## src/rtl/cdc_req_arbiter.sv

```systemverilog
// Round-robin arbiter that funnels NUM_REQ requesters into a single fast-to-slow CDC launch channel.
// Launches one payload, waits for the channel busy handshake, then acks the requester or aborts on timeout.
module cdc_req_arbiter #(
  parameter int unsigned NUM_REQ = 4,
  parameter int unsigned DATA_W  = 8,
  parameter int unsigned TIMEOUT = 15
) (
  input  logic                        clk_i,
  input  logic                        rst_i,
  input  logic [NUM_REQ-1:0]          req_i,
  input  logic [NUM_REQ*DATA_W-1:0]   data_i,
  output logic [NUM_REQ-1:0]          ack_o,
  output logic [DATA_W-1:0]           cdc_data_o,
  output logic                        cdc_valid_o,
  input  logic                        cdc_busy_i,
  output logic [$clog2(NUM_REQ)-1:0]  grant_id_o,
  output logic                        busy_o,
  output logic                        timeout_o
);

  localparam int unsigned ID_W  = $clog2(NUM_REQ);
  localparam int unsigned SUM_W = ID_W + 1;
  localparam int unsigned CNT_W = 8;
  localparam int unsigned DV_W  = NUM_REQ * DATA_W;

  localparam logic [1:0] S_IDLE      = 2'd0;
  localparam logic [1:0] S_LAUNCH    = 2'd1;
  localparam logic [1:0] S_WAIT_BUSY = 2'd2;
  localparam logic [1:0] S_WAIT_DONE = 2'd3;

  logic [1:0]          r_state;
  logic [ID_W-1:0]     r_rr_ptr;
  logic [CNT_W-1:0]    r_cnt;
  logic [NUM_REQ-1:0]  r_ack;
  logic [DATA_W-1:0]   r_data;
  logic [ID_W-1:0]     r_grant;
  logic                r_valid;
  logic                r_busy;
  logic                r_timeout;

  logic [1:0]          w_state_nxt;
  logic [ID_W-1:0]     w_rr_nxt;
  logic [CNT_W-1:0]    w_cnt_nxt;
  logic [NUM_REQ-1:0]  w_ack_nxt;
  logic [DATA_W-1:0]   w_data_nxt;
  logic [ID_W-1:0]     w_grant_nxt;
  logic                w_valid_nxt;
  logic                w_timeout_nxt;
  logic [ID_W-1:0]     w_grant_inc;

  logic [NUM_REQ-1:0]  w_rot_req;
  logic [DV_W-1:0]     w_rot_data;
  logic                w_found;
  logic [ID_W-1:0]     w_pick;
  logic [DATA_W-1:0]   w_pick_data;
  logic [SUM_W-1:0]    w_sum;

  // Rotate requests and payloads so index 0 of the rotated view is rr_ptr.
  assign w_rot_req  = NUM_REQ'({req_i, req_i} >> r_rr_ptr);
  assign w_rot_data = DV_W'({data_i, data_i} >> (r_rr_ptr * DATA_W));

  always_comb begin
    w_found     = 1'b0;
    w_pick      = '0;
    w_pick_data = '0;
    w_sum       = '0;
    for (int i = 0; i < int'(NUM_REQ); i++) begin
      if (!w_found && w_rot_req[i]) begin
        w_found     = 1'b1;
        w_sum       = {1'b0, r_rr_ptr} + SUM_W'(i);
        if (w_sum >= SUM_W'(NUM_REQ)) begin
          w_sum = w_sum - SUM_W'(NUM_REQ);
        end
        w_pick      = ID_W'(w_sum);
        w_pick_data = w_rot_data[i*DATA_W +: DATA_W];
      end
    end
  end

  assign w_grant_inc = (r_grant == ID_W'(NUM_REQ - 1)) ? '0 : r_grant + ID_W'(1);

  // Next-state and next-output logic.
  always_comb begin
    w_state_nxt   = r_state;
    w_rr_nxt      = r_rr_ptr;
    w_cnt_nxt     = r_cnt;
    w_ack_nxt     = '0;
    w_data_nxt    = r_data;
    w_grant_nxt   = r_grant;
    w_valid_nxt   = 1'b0;
    w_timeout_nxt = 1'b0;
    case (r_state)
      S_IDLE: begin
        if (w_found && !cdc_busy_i) begin
          w_grant_nxt = w_pick;
          w_data_nxt  = w_pick_data;
          w_valid_nxt = 1'b1;
          w_state_nxt = S_LAUNCH;
        end
      end
      S_LAUNCH: begin
        w_cnt_nxt   = '0;
        w_state_nxt = S_WAIT_BUSY;
      end
      S_WAIT_BUSY: begin
        if (cdc_busy_i) begin
          w_state_nxt = S_WAIT_DONE;
        end else begin
          w_cnt_nxt = r_cnt + CNT_W'(1);
          if (r_cnt + CNT_W'(1) == CNT_W'(TIMEOUT)) begin
            w_timeout_nxt = 1'b1;
            w_rr_nxt      = w_grant_inc;
            w_state_nxt   = S_IDLE;
          end
        end
      end
      default: begin
        if (!cdc_busy_i) begin
          w_ack_nxt[r_grant] = 1'b1;
          w_rr_nxt           = w_grant_inc;
          w_state_nxt        = S_IDLE;
        end
      end
    endcase
  end

  always_ff @(posedge clk_i) begin
    if (rst_i) begin
      r_state   <= S_IDLE;
      r_rr_ptr  <= '0;
      r_cnt     <= '0;
      r_ack     <= '0;
      r_data    <= '0;
      r_grant   <= '0;
      r_valid   <= 1'b0;
      r_busy    <= 1'b0;
      r_timeout <= 1'b0;
    end else begin
      r_state   <= w_state_nxt;
      r_rr_ptr  <= w_rr_nxt;
      r_cnt     <= w_cnt_nxt;
      r_ack     <= w_ack_nxt;
      r_data    <= w_data_nxt;
      r_grant   <= w_grant_nxt;
      r_valid   <= w_valid_nxt;
      r_busy    <= (w_state_nxt != S_IDLE);
      r_timeout <= w_timeout_nxt;
    end
  end

  assign ack_o       = r_ack;
  assign cdc_data_o  = r_data;
  assign cdc_valid_o = r_valid;
  assign grant_id_o  = r_grant;
  assign busy_o      = r_busy;
  assign timeout_o   = r_timeout;

endmodule
```

## config.mk

```make
export PLATFORM = asap7
export DESIGN_NAME = cdc_req_arbiter
export DESIGN_NICKNAME = d
export VERILOG_FILES = /design/src/rtl/cdc_req_arbiter.sv
export SDC_FILE = /design/constraint.sdc
export NUM_CORES = 1
export LEC_CHECK = 0
export BUFFER_PORTS_ARGS = -buffer_cell BUFx2_ASAP7_75t_R
export CAP_MARGIN = 20
export CORE_MARGIN = 1
export CORE_UTILIZATION = 52
export CORNER = TC
export DETAILED_ROUTE_END_ITERATION = 6
export GPL_TIMING_DRIVEN = 0
export PLACE_DENSITY = 0.78
export SYNTH_ARGS = -nofsm -noshare
export SYNTH_HDL_FRONTEND = slang
export SYNTH_SLANG_ARGS = --single-unit
```

## constraint.sdc

```tcl
# times in ps, capacitances in fF
create_clock -name clk_i -period 235 [get_ports clk_i]
set_input_delay 47 -clock clk_i [delete_from_list [all_inputs] [get_ports clk_i]]
set_output_delay 47 -clock clk_i [all_outputs]
set_load 1 [all_outputs]
```

### Word-level counts from Yosys, hierarchy flattened

Cells that the tools add are included.

| cells by class | value |
|---|---|
| add/sub/neg operators | 9 |
| $lt $le $gt $ge | 6 |
| equality and inequality tests | 6 |
| shift-type cells | 2 |
| mux-type cells | 32 |
| bitwise operators | 4 |
| reductions and logical operators | 19 |

Operator list:

| kind | number |
|---|---|
| right shift 64 x 5 -> 32 bit | 1 |
| 2-to-1 mux 8 bit | 5 |
| 2-to-1 mux 2 bit | 16 |
| one-hot mux 8 bit (2 select lines) | 1 |
| greater-or-equal comparator 3 bit, second input constant | 3 |
| adder 8 x 1 -> 8 bit, second input constant | 1 |
| equality test 8 x 4 -> 1 bit, second input constant | 1 |
| right shift 8 x 2 -> 4 bit | 1 |
| subtractor 2 x 1 -> 2 bit, second input constant | 4 |
| 2-to-1 mux 1 bit | 7 |
| adder 2 x 2 -> 3 bit, second input constant | 2 |
| one-hot mux 2 bit (3 select lines) | 1 |
| logical AND 1 bit | 5 |
| OR reduction 5 bit | 1 |
| equality test 2 bit, second input constant | 2 |
| logical NOT 1 bit | 4 |
| != test 2 bit, second input constant | 2 |
| inverter 1 bit | 4 |
| one-hot mux 2 bit (2 select lines) | 1 |
| AND reduction 2 bit | 2 |
| nonzero test 2 bit | 2 |
| OR reduction 2 bit | 2 |
| adder 2 x 1 -> 3 bit, second input constant | 1 |
| greater-or-equal comparator 2 x 3 -> 1 bit, second input constant | 1 |
| other kinds (8) | 8 |

| storage, ports and cells | value |
|---|---|
| register bits | 29 |
| input port bits | 39 |
| output and inout port bits | 17 |

### Longest topological paths before layout

Gate-level depths: netlist (run 1).

| depth | value |
|---|---|
| depth in word-level cells | 15 |
| gate-level depth with buffers | 8 |

### Worst setup path before layout (run 1)

Ideal clock, no wire load.

| timing | value |
|---|---|
| path kind | reg2reg |
| start | register r_rr_ptr[0] |
| end | register r_data[1] (netlist: cdc_data_o[1]) |
| setup time | 19.9 ps |
| data arrival time | 243.1 ps |
| setup slack | -28.0 ps |
| cell stages (with the launch flop) | 8 |
| cells stage by stage | DFFHQNx1 > BUFx3 > AND3x1 > OA211x2 > BUFx2 > AOI221x1 > NAND2x1 > OA31x2 |

| between the ends | value |
|---|---|
| word-level cells in the longest chain between the ends | 13 |
| elaborated cells between the ends (all ways) | 18 |
| those cells by class | 2 x shift; 8 x mux; 8 x reduce/logical |

Ends and longest elaborated chain:

| what | line | source |
|---|---|---|
| start, declared | 32 | `logic [ID_W-1:0] r_rr_ptr;` |
| start signal, assigned | 140 | `r_rr_ptr <= w_rr_nxt;` |
| right shift 8 x 2 -> 4 bit | 59 | `assign w_rot_req = NUM_REQ'({req_i, req_i} >> r_rr_ptr);` |
| 2-to-1 mux 1 bit | 68 | `if (!w_found && w_rot_req[i]) begin` |
| logical NOT 1 bit | 68 |  |
| logical AND 1 bit | 68 |  |
| 2-to-1 mux 1 bit | 68 |  |
| logical NOT 1 bit | 68 |  |
| logical AND 1 bit | 68 |  |
| 2-to-1 mux 1 bit | 68 |  |
| logical NOT 1 bit | 68 |  |
| logical AND 1 bit | 68 |  |
| 2-to-1 mux 1 bit | 68 |  |
| logical AND 1 bit | 94 | `if (w_found && !cdc_busy_i) begin` |
| AND reduction 2 bit (no source line) | -- |  |
| end signal, assigned | 143 | `r_data <= w_data_nxt;` |
| end, declared | 35 | `logic [DATA_W-1:0] r_data;` |

Parallel ways exist; a longest one is shown, timed or not.
A chain may end at the register's enable or synchronous reset.

### Final worst setup path (run 1)

| timing | value |
|---|---|
| start | register r_rr_ptr[1] |
| end | register r_data[6] (netlist: cdc_data_o[6]) |

Same word-level chain as after synthesis.

==> results of run 1 <==
[placed cells by master (no fill, tap or decap), types with 3 or more instances in the layout]
cell type,synthesis,routed
OAI22x1_ASAP7_75t_R,16,16
BUFx2_ASAP7_75t_R,19,68
DFFHQNx1_ASAP7_75t_R,29,29
AND3x1_ASAP7_75t_R,15,15
OA31x2_ASAP7_75t_R,8,8
BUFx4f_ASAP7_75t_R,2,4
AOI211x1_ASAP7_75t_R,17,17
AO21x2_ASAP7_75t_R,2,3
AOI21x1_ASAP7_75t_R,10,10
OA21x2_ASAP7_75t_R,16,16
NAND2x1_ASAP7_75t_R,40,40
AO21x1_ASAP7_75t_R,60,59
AOI221x1_ASAP7_75t_R,8,8
BUFx6f_ASAP7_75t_R,5,14
NOR2x1_ASAP7_75t_R,4,4
AND2x2_ASAP7_75t_R,31,31
OR4x1_ASAP7_75t_R,5,5
BUFx3_ASAP7_75t_R,5,16
OA211x2_ASAP7_75t_R,13,13
OR3x1_ASAP7_75t_R,16,16
INVx2_ASAP7_75t_R,4,5
INVx1_ASAP7_75t_R,37,36
AO221x1_ASAP7_75t_R,10,10
OAI21x1_ASAP7_75t_R,3,3
[worst paths after layout]
check,from,to,slack [ps],cells after the start
worst max register to register,r_rr_ptr[1],cdc_data_o[6],-38,7
worst max-delay path,r_rr_ptr[1],cdc_data_o[6],-38,7
worst min register to register,r_cnt[2],r_cnt[2],69,2
worst min-delay path,rst_i,r_cnt[5],11,2
[flip-flops by register name, summed over array words and instances, names as in the netlist]
register,cells
ack_o,4
cdc_data_o,8
r_rr_ptr,2
busy_o,1
timeout_o,1
cdc_valid_o,1
r_state,2
grant_id_o,2
r_cnt,8
[routing by layer]
metal | GRT usage, % | up-vias | part of all wire (%)
M3 | 23.0 | 295 | 53
M2 | 21.7 | 2041 | 34
M7 | 0 | - | 0
M6 | 0 | 0 | 0
M1 | - | 1528 | -
M5 | 2.68 | 0 | 3.1
M4 | 2.29 | 35 | 11
[cells by family after synthesis]
kind of cell | count (synthesis)
AOI/OAI and AO/OA | 165
xor gates and xnor gates | 3
buffers and inverters | 72
DFF | 29
and+or+nand+nor | 115
[through the flow]
step | utilization [%] | instance area (µm²) | power, µW | hold WS, ps
3_3_place_gp | 61.3 | 50.2 | 321 | 68.9
2_1_floorplan | - | 44.5 | 284 | 41.7
6_report | 64.7 | 52.9 | 432 | 10.7
3_5_place_dp | 61.3 | 50.2 | 323 | 69.2
5_1_grt | 64.7 | 52.9 | 444 | 8.80
4_1_cts | 64.3 | 52.6 | 430 | 9.91
[worst max-delay path, stage by stage (launching register included)]
cell	delay, ps
DFFHQNx1_ASAP7_75t_R	59
BUFx6f_ASAP7_75t_R	25
OR4x1_ASAP7_75t_R	33
OR3x1_ASAP7_75t_R	29
OA21x2_ASAP7_75t_R	28
AO221x1_ASAP7_75t_R	36
NAND2x1_ASAP7_75t_R	15
OA31x2_ASAP7_75t_R	30
[layout make-up]
cell class | instances | share of cell area (%)
Sequential cell | 29 | 16.0
Buffer | 30 | 6.14
Inverter | 41 | 3.53
Timing Repair Buffer | 67 | 10.2
Multi-Input combinational cell | 283 | 59.0
Clock inverter | 1 | 0.193
Tap cell | 66 | 3.64
Clock buffer | 7 | 1.29
[what timing repair did]
action	in CTS	in global routing
resized for setup	13	3
pin swaps	8	6
setup buffers	12	3
endpoints found under the setup margin	15	13
endpoints found under the hold margin	0	0
[power groups by stage]
stage	clock network [µW]	logic, µW	registers [µW]
CTS	105	166	160
global route	110	174	160
global placement	0	155	166
detailed placement	0	157	167
floorplan	0	118	166
finish	105	168	159
==> flow_summary.rst, run 1 <==
.. list-table::
   :header-rows: 1

   * - Metric
     - Value
   * - Synthesized flop and latch total
     - 29
   * - Area of combinational cells with multiple inputs
     - 31.2 µm²
   * - Tcrit/Tclk final
     - 116%
   * - Net total in the final layout
     - 496
   * - Kind of critical path
     - flip-flop to flip-flop
   * - CTS tree
     - built
   * - Syn. warnings
     - 1
   * - M3 layer wire length in the routed design
     - 560 µm
   * - Number of top-level design ports
     - 56
   * - Number of hold buffers added after CTS
     - 0
   * - Number of unique standard cell types used by synthesis
     - 31
   * - Violations in the final reports
     - setup timing
   * - Max_cap viols
     - 0
   * - Final Hold Violating Endpoints
     - 0
   * - Part of the total power dissipated in the clock network
     - 24.2%
   * - Site Rows
     - 33
   * - Reg clk slew, reported paths
     - 32 ps
   * - Cell with the most instances after synthesis
     - AO21x1_ASAP7_75t_R
   * - Kind of end point of the critical path
     - flip-flop
   * - Post-synthesis adder-cell area fraction
     - 0%
   * - Bufs on Longest Clock Path
     - 2
   * - Net load switching power
     - 143 µW
   * - Worst-path fanout max
     - 9
   * - Critical path data arrival time
     - 312 ps
   * - Total Die Area
     - 126 µm²
   * - Post-synth net total
     - 423
   * - Detailed-route via count
     - 3899
   * - Final antenna-violating net count
     - 0
   * - Average footprint of a synthesized cell
     - 0.115 µm²
   * - Global-route usage over all layers
     - 10.3%
   * - Die height
     - 11.2 µm
   * - H-tree depth
     - 2
   * - Horizontal extent of the die
     - 11.2 µm
   * - Worst path setup slack after routing
     - -37.6 ps
   * - DRC violation count after routing
     - 0
   * - Synthesized-area fraction occupied by and/or/nand/nor cells
     - 23.1%
   * - Pin slew with the least headroom to its limit
     - 63.0 ps
   * - Area of the core
     - 81.8 µm²
   * - Number of search-and-repair iterations in the first detailed-routing pass
     - 4
   * - HPWL after detailed placement
     - 775 µm
   * - Global-route wire length before repair
     - 1680 µm
   * - Filler cells
     - 462
   * - Clock latency reported for the late side of the worst-skew pair
     - 51 ps
   * - Sequential share of the synthesized area
     - 19.1%
   * - Worst slew margin relative to its limit
     - 80.3%
   * - Root buf cell
     - BUFx2_ASAP7_75t_R
   * - PD cells
     - 8160 nW/µm²
   * - Sinks on the clock net
     - 29
   * - Setup TNS
     - -299 ps
   * - Share of power burned in registers
     - 36.9%
   * - Grt ovf
     - 0
   * - Initial Utilization
     - 54.2%
   * - Antenna cell count
     - 0
   * - Final wirelength
     - 1070 µm
   * - Post-synth top area share
     - 19.1%
   * - Standby leakage power
     - 0.0470 µW
   * - Area growth from synthesis to layout
     - 19.4%
   * - Post-synthesis cell area
     - 44.3 µm²
   * - M4 wirelength from detailed routing
     - 114 µm
   * - Worst slack, placed
     - -50.1 ps
   * - Post-DR wirelength/cell
     - 2.03 µm
   * - Cell-internal power
     - 288 µW
   * - Worst VDD drop
     - 0.00341 V
   * - Sort of element at the start of the critical path
     - flip-flop
   * - Post-synth ARST share
     - 0%
   * - Endpoints failing setup
     - 12
   * - Share of total power consumed by net switching
     - 33.2%
   * - TritonCTS buffer count
     - 5
   * - Fraction of power consumed by combinational cells
     - 38.8%
   * - Port buffer count
     - 52
   * - Largest net degree at the start of global routing
     - 11
   * - Dominant combinational cell family by area after synthesis
     - compound AO/OA/AOI/OAI gates
   * - Most numerous cell types in the synthesized netlist
     - AO21x1_ASAP7_75t_R, NAND2x1_ASAP7_75t_R, INVx1_ASAP7_75t_R
   * - Fraction of layout instances using a drive strength above 1
     - 40.8%
   * - Final worst path period need
     - 273 ps
   * - Vias in the first global route
     - 3628
   * - Final count of pins violating max slew
     - 0
   * - Post-synth top area cell
     - DFFHQNx1_ASAP7_75t_R
   * - Storage element area
     - 8.46 µm²
   * - RSZ-0062 raised after global routing
     - yes
   * - Hold Crit Class
     - input pin to flip-flop
   * - Placed instance count
     - 502
   * - Leading post-synthesis cells by cell area
     - DFFHQNx1_ASAP7_75t_R, AO21x1_ASAP7_75t_R, NAND2x1_ASAP7_75t_R
   * - Leading register cell type out of synthesis
     - DFFHQNx1_ASAP7_75t_R
   * - Peak Freq
     - 3670 MHz
   * - Iteration-0 DRC count of the detailed router
     - 92
   * - Routability congestion estimate
     - 0.528
   * - Setup Skew
     - 4.61 ps
   * - Compound-cell area share of the yosys netlist
     - 46.3%
   * - Gate Count Post-Synth
     - 384
   * - Final Instance Count excl. Fillers
     - 524
   * - M2 wire length
     - 357 µm
   * - Fraction of synthesized cell area in xor and xnor cells
     - 1.09%
   * - Via-to-Cell Ratio
     - 7.44
   * - Required time of the critical path
     - 274 ps
   * - Result of the run
     - finished with violations
No activity file was read; power rests on OpenSTA's default activity.
==> inputs of run 2 (changes only) <==
CORE_UTILIZATION = 58   (was 52)
PLACE_DENSITY = default   (was 0.78)
PLACE_DENSITY_LB_ADDON = 0.25   (was default)
TNS_END_PERCENT = 10   (was default)
clock period = 290 ps   (was 235 ps; I/O delays follow)
==> flow_summary.rst, run 2 (synthesis results as in run 1) <==
.. list-table::
   :header-rows: 1

   * - Metric
     - Value
   * - Port buffer count
     - 52 (unchanged)
   * - Endpoints failing setup
     - 0 (-12)
   * - Max_cap viols
     - 0 (unchanged)
   * - Final core utilization
     - 67.6% (+2.9 points)
   * - CTS tree
     - built
   * - Post-route standard cell area excluding fillers
     - 50.8 µm² (-4.1%)
   * - Number of top-level design ports
     - 56 (unchanged)
   * - Crit path cell chain
     - BUFx6f > BUFx3 > BUFx3 > AO21x1 > OAI22x1 > AOI211x1 > OA31x2
   * - Final antenna-violating net count
     - 0 (unchanged)
   * - Net total in the final layout
     - 483 (-2.6%)
   * - Worst slew margin relative to its limit
     - 78.9% (-1.5 points)
   * - Final worst path period need
     - 285 ps (+12.8 ps)
   * - Detailed-route via count
     - 3794 (-2.7%)
   * - Commonest cells after routing, fill and taps aside
     - BUFx2_ASAP7_75t_R, AO21x1_ASAP7_75t_R, NAND2x1_ASAP7_75t_R, INVx1_ASAP7_75t_R, AND2x2_ASAP7_75t_R
   * - Number of search-and-repair iterations in the first detailed-routing pass
     - 4 (unchanged)
   * - Pin slew with the least headroom to its limit
     - 67.6 ps (+4.68 ps)
   * - Worst slack, placed
     - -4.89 ps (+45.3 ps)
   * - Placement Cell Area
     - 50.0 µm² (-0.41%)
   * - DRC violation count after routing
     - 0 (unchanged)
   * - Sort of element at the start of the critical path
     - flip-flop
   * - Grt ovf
     - 0 (unchanged)
   * - Startpoint of the worst register-to-register path
     - r_rr_ptr[0]
   * - Iteration-0 DRC count of the detailed router
     - 68 (-26%)
   * - PD cells
     - 6420 nW/µm² (-21%)
   * - Commonest non-fill, non-tap cell in the layout
     - BUFx2_ASAP7_75t_R
   * - Reg clk slew, reported paths
     - 29 ps (-3 ps)
   * - Kind of end point of the critical path
     - flip-flop
   * - Global-route usage over all layers
     - 11.0% (+0.65 points)
   * - Tcrit/Tclk final
     - 98.4% (-18 points)
   * - CP peak stage delay
     - 74 ps (+15 ps)
   * - TritonCTS buffer count
     - 5 (unchanged)
   * - Worst-path fanout max
     - 10 (+1)
   * - Initial Utilization
     - 59.0% (+4.8 points)
   * - Total Die Area
     - 115 µm² (-8.5%)
   * - Post-DR wirelength/cell
     - 2.00 µm (-1.5%)
   * - Final wirelength
     - 1020 µm (-4.3%)
   * - Critical path launch point
     - r_rr_ptr[0]
   * - Kind of critical path
     - flip-flop to flip-flop
   * - Hold Crit Class
     - input pin to flip-flop
   * - Worst path setup slack after routing
     - 4.60 ps (+42.2 ps)
   * - Crit-path leading delay family
     - buffers and inverters
   * - Result of the run
     - complete, no violations
   * - Die height
     - 10.7 µm (-4.4%)
   * - Standby leakage power
     - 0.0423 µW (-9.9%)
   * - H-tree depth
     - 2 (unchanged)
   * - Worst VDD drop
     - 0.00251 V (-26%)
   * - Overall power consumption
     - 326 µW (-25%)
   * - Sinks on the clock net
     - 29 (unchanged)
   * - Area growth from synthesis to layout
     - 14.6%
   * - Horizontal extent of the die
     - 10.7 µm (-4.4%)
   * - Global-route wire length before repair
     - 1620 µm (-3.9%)
   * - Critical path data arrival time
     - 323 ps (+11 ps)
   * - Required time of the critical path
     - 327 ps (+53 ps)
   * - Largest net degree at the start of global routing
     - 11 (unchanged)
   * - HPWL after detailed placement
     - 767 µm (-1.1%)
   * - Crit path buffers/inverters
     - 3 (+2)
   * - Vias in the first global route
     - 3551 (-2.1%)
   * - Bufs on Longest Clock Path
     - 2 (unchanged)
   * - Final Hold Violating Endpoints
     - 0 (unchanged)
   * - Most Frequent Cell on Critical Path
     - BUFx3_ASAP7_75t_R
   * - Clock latency reported for the late side of the worst-skew pair
     - 49 ps (-2 ps)
   * - Via-to-Cell Ratio
     - 7.45 (+0.17%)
   * - Peak Freq
     - 3500 MHz (-4.5%)
   * - Site Rows
     - 32 (-3.0%)
   * - Routability congestion estimate
     - 0.528 (+0.15%)
   * - Area of the core
     - 75.1 µm² (-8.2%)
   * - Crit-path slowest cell
     - DFFHQNx1_ASAP7_75t_R
   * - Min-Delay Startpoint
     - rst_i
   * - Fraction of layout instances using a drive strength above 1
     - 38.4% (-2.4 points)
   * - Antenna cell count
     - 0 (unchanged)
   * - Final count of pins violating max slew
     - 0 (unchanged)
   * - Root buf cell
     - BUFx2_ASAP7_75t_R
   * - Setup Skew
     - 4.07 ps (-0.544 ps)
-- run 2: cell count changes in the layout (fill, tap and decap cells not counted), sizes merged --
| cell | delta |
|---|---|
| BUF | -13 |
-- run 2: cell type report --
class / instances / area [µm²]
multi-input combinational: 283 / 31.2
inverter: 41 / 1.85
tap: 64 / 1.87
clock inverter: 1 / 0.0729
sequential: 29 / 8.46
timing repair buffer: 53 / 3.88
clock buffer: 7 / 0.554
buffer: 31 / 2.87
fill: 439 / 24.3
-- run 2: repair_timing --
item / 4_1_cts / 5_1_grt
hold buffers: 0 / 0
setup endpoints to repair: 0 / 7
setup buffers: 0 / 1
resized for setup: 0 / 2
-- run 2: metal layers --
metal	vias to the layer above	GRT usage, %	wire [µm]
M4	29	2.33	120
M7	-	0	0
M1	1502	-	-
M3	260	25.6	544
M5	0	2.05	24
M2	2003	22.6	330
M6	0	0	0
-- run 2: report_power, final --
group | switching, µW | internal (µW)
registers | 3.19 | 127
logic | 66.5 | 60.8
clock network | 40.1 | 28.5
-- run 2: metrics by stage --
stage / cells / TNS [ps] / hold WS, ps
after floorplan: 384 / 0 / 52.7
after detailed placement: 500 / -29.5 / 67.7
after CTS: 508 / 0 / 23.5
after global routing: 509 / -0.895 / 20.8
after global placement: 500 / -8.75 / 67.2
final: 509 / 0 / 24.0
-- run 2: worst paths after layout --
| check | end | slack, ps | cells past startpoint |
|---|---|---|---|
| worst min register to register | r_cnt[7] | 68 | 2 |
| worst max-delay path | cdc_data_o[3] | 5 | 7 |
| worst min-delay path | r_cnt[6] | 24 | 2 |
| worst max register to register | cdc_data_o[3] | 5 | 7 |
==> inputs of run 3 (changes only) <==
CORE_UTILIZATION = 59   (was 58)
CTS_BUF_LIST = BUFx8_ASAP7_75t_R   (was default)
==> flow_summary.rst, run 3 (synthesis results as in run 1) <==
.. list-table::
   :header-rows: 1

   * - Metric
     - Value
   * - Area of the core
     - 71.9 µm² (-4.3%)
   * - Final count of pins violating max slew
     - 0 (unchanged)
   * - Kind of end point of the critical path
     - flip-flop
   * - Via-to-Cell Ratio
     - 7.48 (+0.39%)
   * - Final worst path period need
     - 287 ps (+1.26 ps)
   * - Final Hold Violating Endpoints
     - 0 (unchanged)
   * - Detailed-route via count
     - 3794 (unchanged)
   * - Standby leakage power
     - 0.0427 µW (+0.96%)
   * - Final Instance Count excl. Fillers
     - 507 (-0.39%)
   * - Final wirelength
     - 1040 µm (+1.8%)
   * - Hold Crit Class
     - input pin to flip-flop
   * - Worst slew margin relative to its limit
     - 78.7% (-0.14 points)
   * - Setup TNS
     - 0 ps (unchanged)
   * - Commonest cells after routing, fill and taps aside
     - BUFx2_ASAP7_75t_R, AO21x1_ASAP7_75t_R, NAND2x1_ASAP7_75t_R, INVx1_ASAP7_75t_R, AND2x2_ASAP7_75t_R
   * - Final core utilization
     - 71.0% (+3.4 points)
   * - Initial Utilization
     - 61.7% (+2.7 points)
   * - Number of search-and-repair iterations in the first detailed-routing pass
     - 4 (unchanged)
   * - Horizontal extent of the die
     - 10.7 µm (-0.70%)
   * - Global-route usage over all layers
     - 11.3% (+0.30 points)
   * - CTS tree
     - built
   * - Final antenna-violating net count
     - 0 (unchanged)
   * - Post-DR wirelength/cell
     - 2.05 µm (+2.2%)
   * - Global-route wire length before repair
     - 1650 µm (+2.0%)
   * - Antenna cell count
     - 0 (unchanged)
   * - Critical path launch point
     - r_rr_ptr[0]
   * - Placed instance count
     - 498 (-0.40%)
   * - Minimum setup slack among reg-to-reg paths
     - 3 ps (about the same)
   * - Sort of element at the start of the critical path
     - flip-flop
   * - Result of the run
     - complete, no violations
   * - Min-Delay Startpoint
     - rst_i
   * - Iteration-0 DRC count of the detailed router
     - 101 (+49%)
   * - Vias in the first global route
     - 3652 (+2.8%)
   * - Number of top-level design ports
     - 56 (unchanged)
   * - Minimum hold slack
     - 30.1 ps (+6.10 ps)
   * - Endpoints failing setup
     - 0 (unchanged)
   * - R2R depth
     - 7 (unchanged)
   * - Root buf cell
     - BUFx8_ASAP7_75t_R
   * - DRC violation count after routing
     - 0 (unchanged)
   * - M3 layer wire length in the routed design
     - 537 µm (-1.3%)
   * - Net total in the final layout
     - 483 (unchanged)
   * - Max_cap viols
     - 0 (unchanged)
   * - Sinks on the clock net
     - 29 (unchanged)
   * - RSZ-0062 raised after global routing
     - no
   * - Setup Skew
     - 1.81 ps (-2.25 ps)
   * - Largest net degree at the start of global routing
     - 11 (unchanged)
   * - TritonCTS buffer count
     - 5 (unchanged)
   * - Hold path depth
     - 2 (unchanged)
   * - M2 wire length
     - 351 µm (+6.4%)
   * - Port buffer count
     - 52 (unchanged)
   * - Reg clk slew, reported paths
     - 13 ps (-16 ps)
   * - Tcrit/Tclk final
     - 98.8% (+0.43 points)
   * - Overall power consumption
     - 362 µW (+11%)
   * - Grt ovf
     - 0 (unchanged)
   * - HPWL after detailed placement
     - 785 µm (+2.3%)
   * - Peak Freq
     - 3490 MHz (-0.44%)
   * - Area growth from synthesis to layout
     - 15.2%
   * - Worst VDD drop
     - 0.00326 V (+30%)
   * - Startpoint of the worst register-to-register path
     - r_rr_ptr[0]
   * - Pin slew with the least headroom to its limit
     - 68.1 ps (+0.460 ps)
   * - Bufs on Longest Clock Path
     - 2 (unchanged)
   * - Reg-to-reg critical path endpoint
     - cdc_data_o[1]
   * - Commonest non-fill, non-tap cell in the layout
     - BUFx2_ASAP7_75t_R
   * - Post-cts sizing count
     - 0 (unchanged)
   * - PD cells
     - 7100 nW/µm² (+11%)
   * - Kind of critical path
     - flip-flop to flip-flop
   * - Critical path data arrival time
     - 322 ps (about the same)
   * - Capturing element of the worst setup path
     - cdc_data_o[1]
   * - H-tree depth
     - 2 (unchanged)
   * - Clock latency reported for the late side of the worst-skew pair
     - 46 ps (-3 ps)
   * - Total Die Area
     - 114 µm² (-1.4%)
   * - Site Rows
     - 31 (-3.1%)
   * - Routability congestion estimate
     - 0.522 (-1.2%)
   * - Worst-path fanout max
     - 10 (unchanged)
   * - Required time of the critical path
     - 325 ps (-2 ps)
   * - M4 wirelength from detailed routing
     - 109 µm (-9.2%)
   * - Fraction of layout instances using a drive strength above 1
     - 38.2% (-0.22 points)
   * - Die height
     - 10.7 µm (-0.70%)
## run 3: changes by cell type in the layout (fill, tap and decap cells not counted)
cell	before	now
BUFx2_ASAP7_75t_R	77	71
INVx3_ASAP7_75t_R	1	0
BUFx8_ASAP7_75t_R	0	5
INVx1_ASAP7_75t_R	37	38
BUFx3_ASAP7_75t_R	5	6
INVx2_ASAP7_75t_R	4	6
BUFx6f_ASAP7_75t_R	7	5
## run 3: area by class of cell
class | instances | area, µm²
multi-input combinational | 283 | 31.2
fill | 411 | 20.8
sequential | 29 | 8.46
timing repair buffer | 53 | 3.88
buffer | 31 | 2.78
inverter | 41 | 1.85
tap | 62 | 1.81
clock buffer | 5 | 0.875
clock inverter | 3 | 0.160
## run 3: worst max-delay path, stage by stage (launching register included)
cell and delay [ps]:
DFFHQNx1_ASAP7_75t_R 66, BUFx3_ASAP7_75t_R 37, OR3x1_ASAP7_75t_R 31, AO21x1_ASAP7_75t_R 23, AND2x4_ASAP7_75t_R 27, BUFx4f_ASAP7_75t_R 29, AOI211x1_ASAP7_75t_R 23, OA31x2_ASAP7_75t_R 35
## run 3: routing by layer
layer  global-route usage, %  share of wire, %
M2                      23.4                34
M3                      25.4                52
M4                      2.42                11
M5                      3.08               3.7
M6                         0                 0
M7                         0                 0
## run 3: how the worst min path moves through the flow
| stage | endpoint | slack [ps] |
|---|---|---|
| floorplan | r_cnt[5] | 53 |
| global placement | r_cnt[7] | 67 |
| detailed placement | r_cnt[7] | 68 |
| CTS | r_cnt[6] | 31 |
| global route | r_cnt[6] | 31 |
| finish | r_cnt[6] | 30 |
## run 3: repair_timing
item                       in CTS  in global routing
setup endpoints to repair       0                  2
hold buffers                    0                  0
setup buffers                   0                  1
## run 3: per-stage QoR
| step | cell area [µm²] | worst slack [ps] |
|---|---|---|
| CTS | 50.9 | 11.5 |
| floorplan | 44.3 | 27.0 |
| global route | 51.0 | 0.380 |
| global placement | 49.9 | -2.36 |
| detailed placement | 49.9 | -5.75 |
| finish | 51.0 | 3.35 |
## run 3: report_power, final
group          leakage [µW]  switching, µW  internal [µW]
logic                0.0350           66.8           60.5
clock network       0.00132           42.5           60.7
registers           0.00644           3.15            128
total                0.0427            112            250
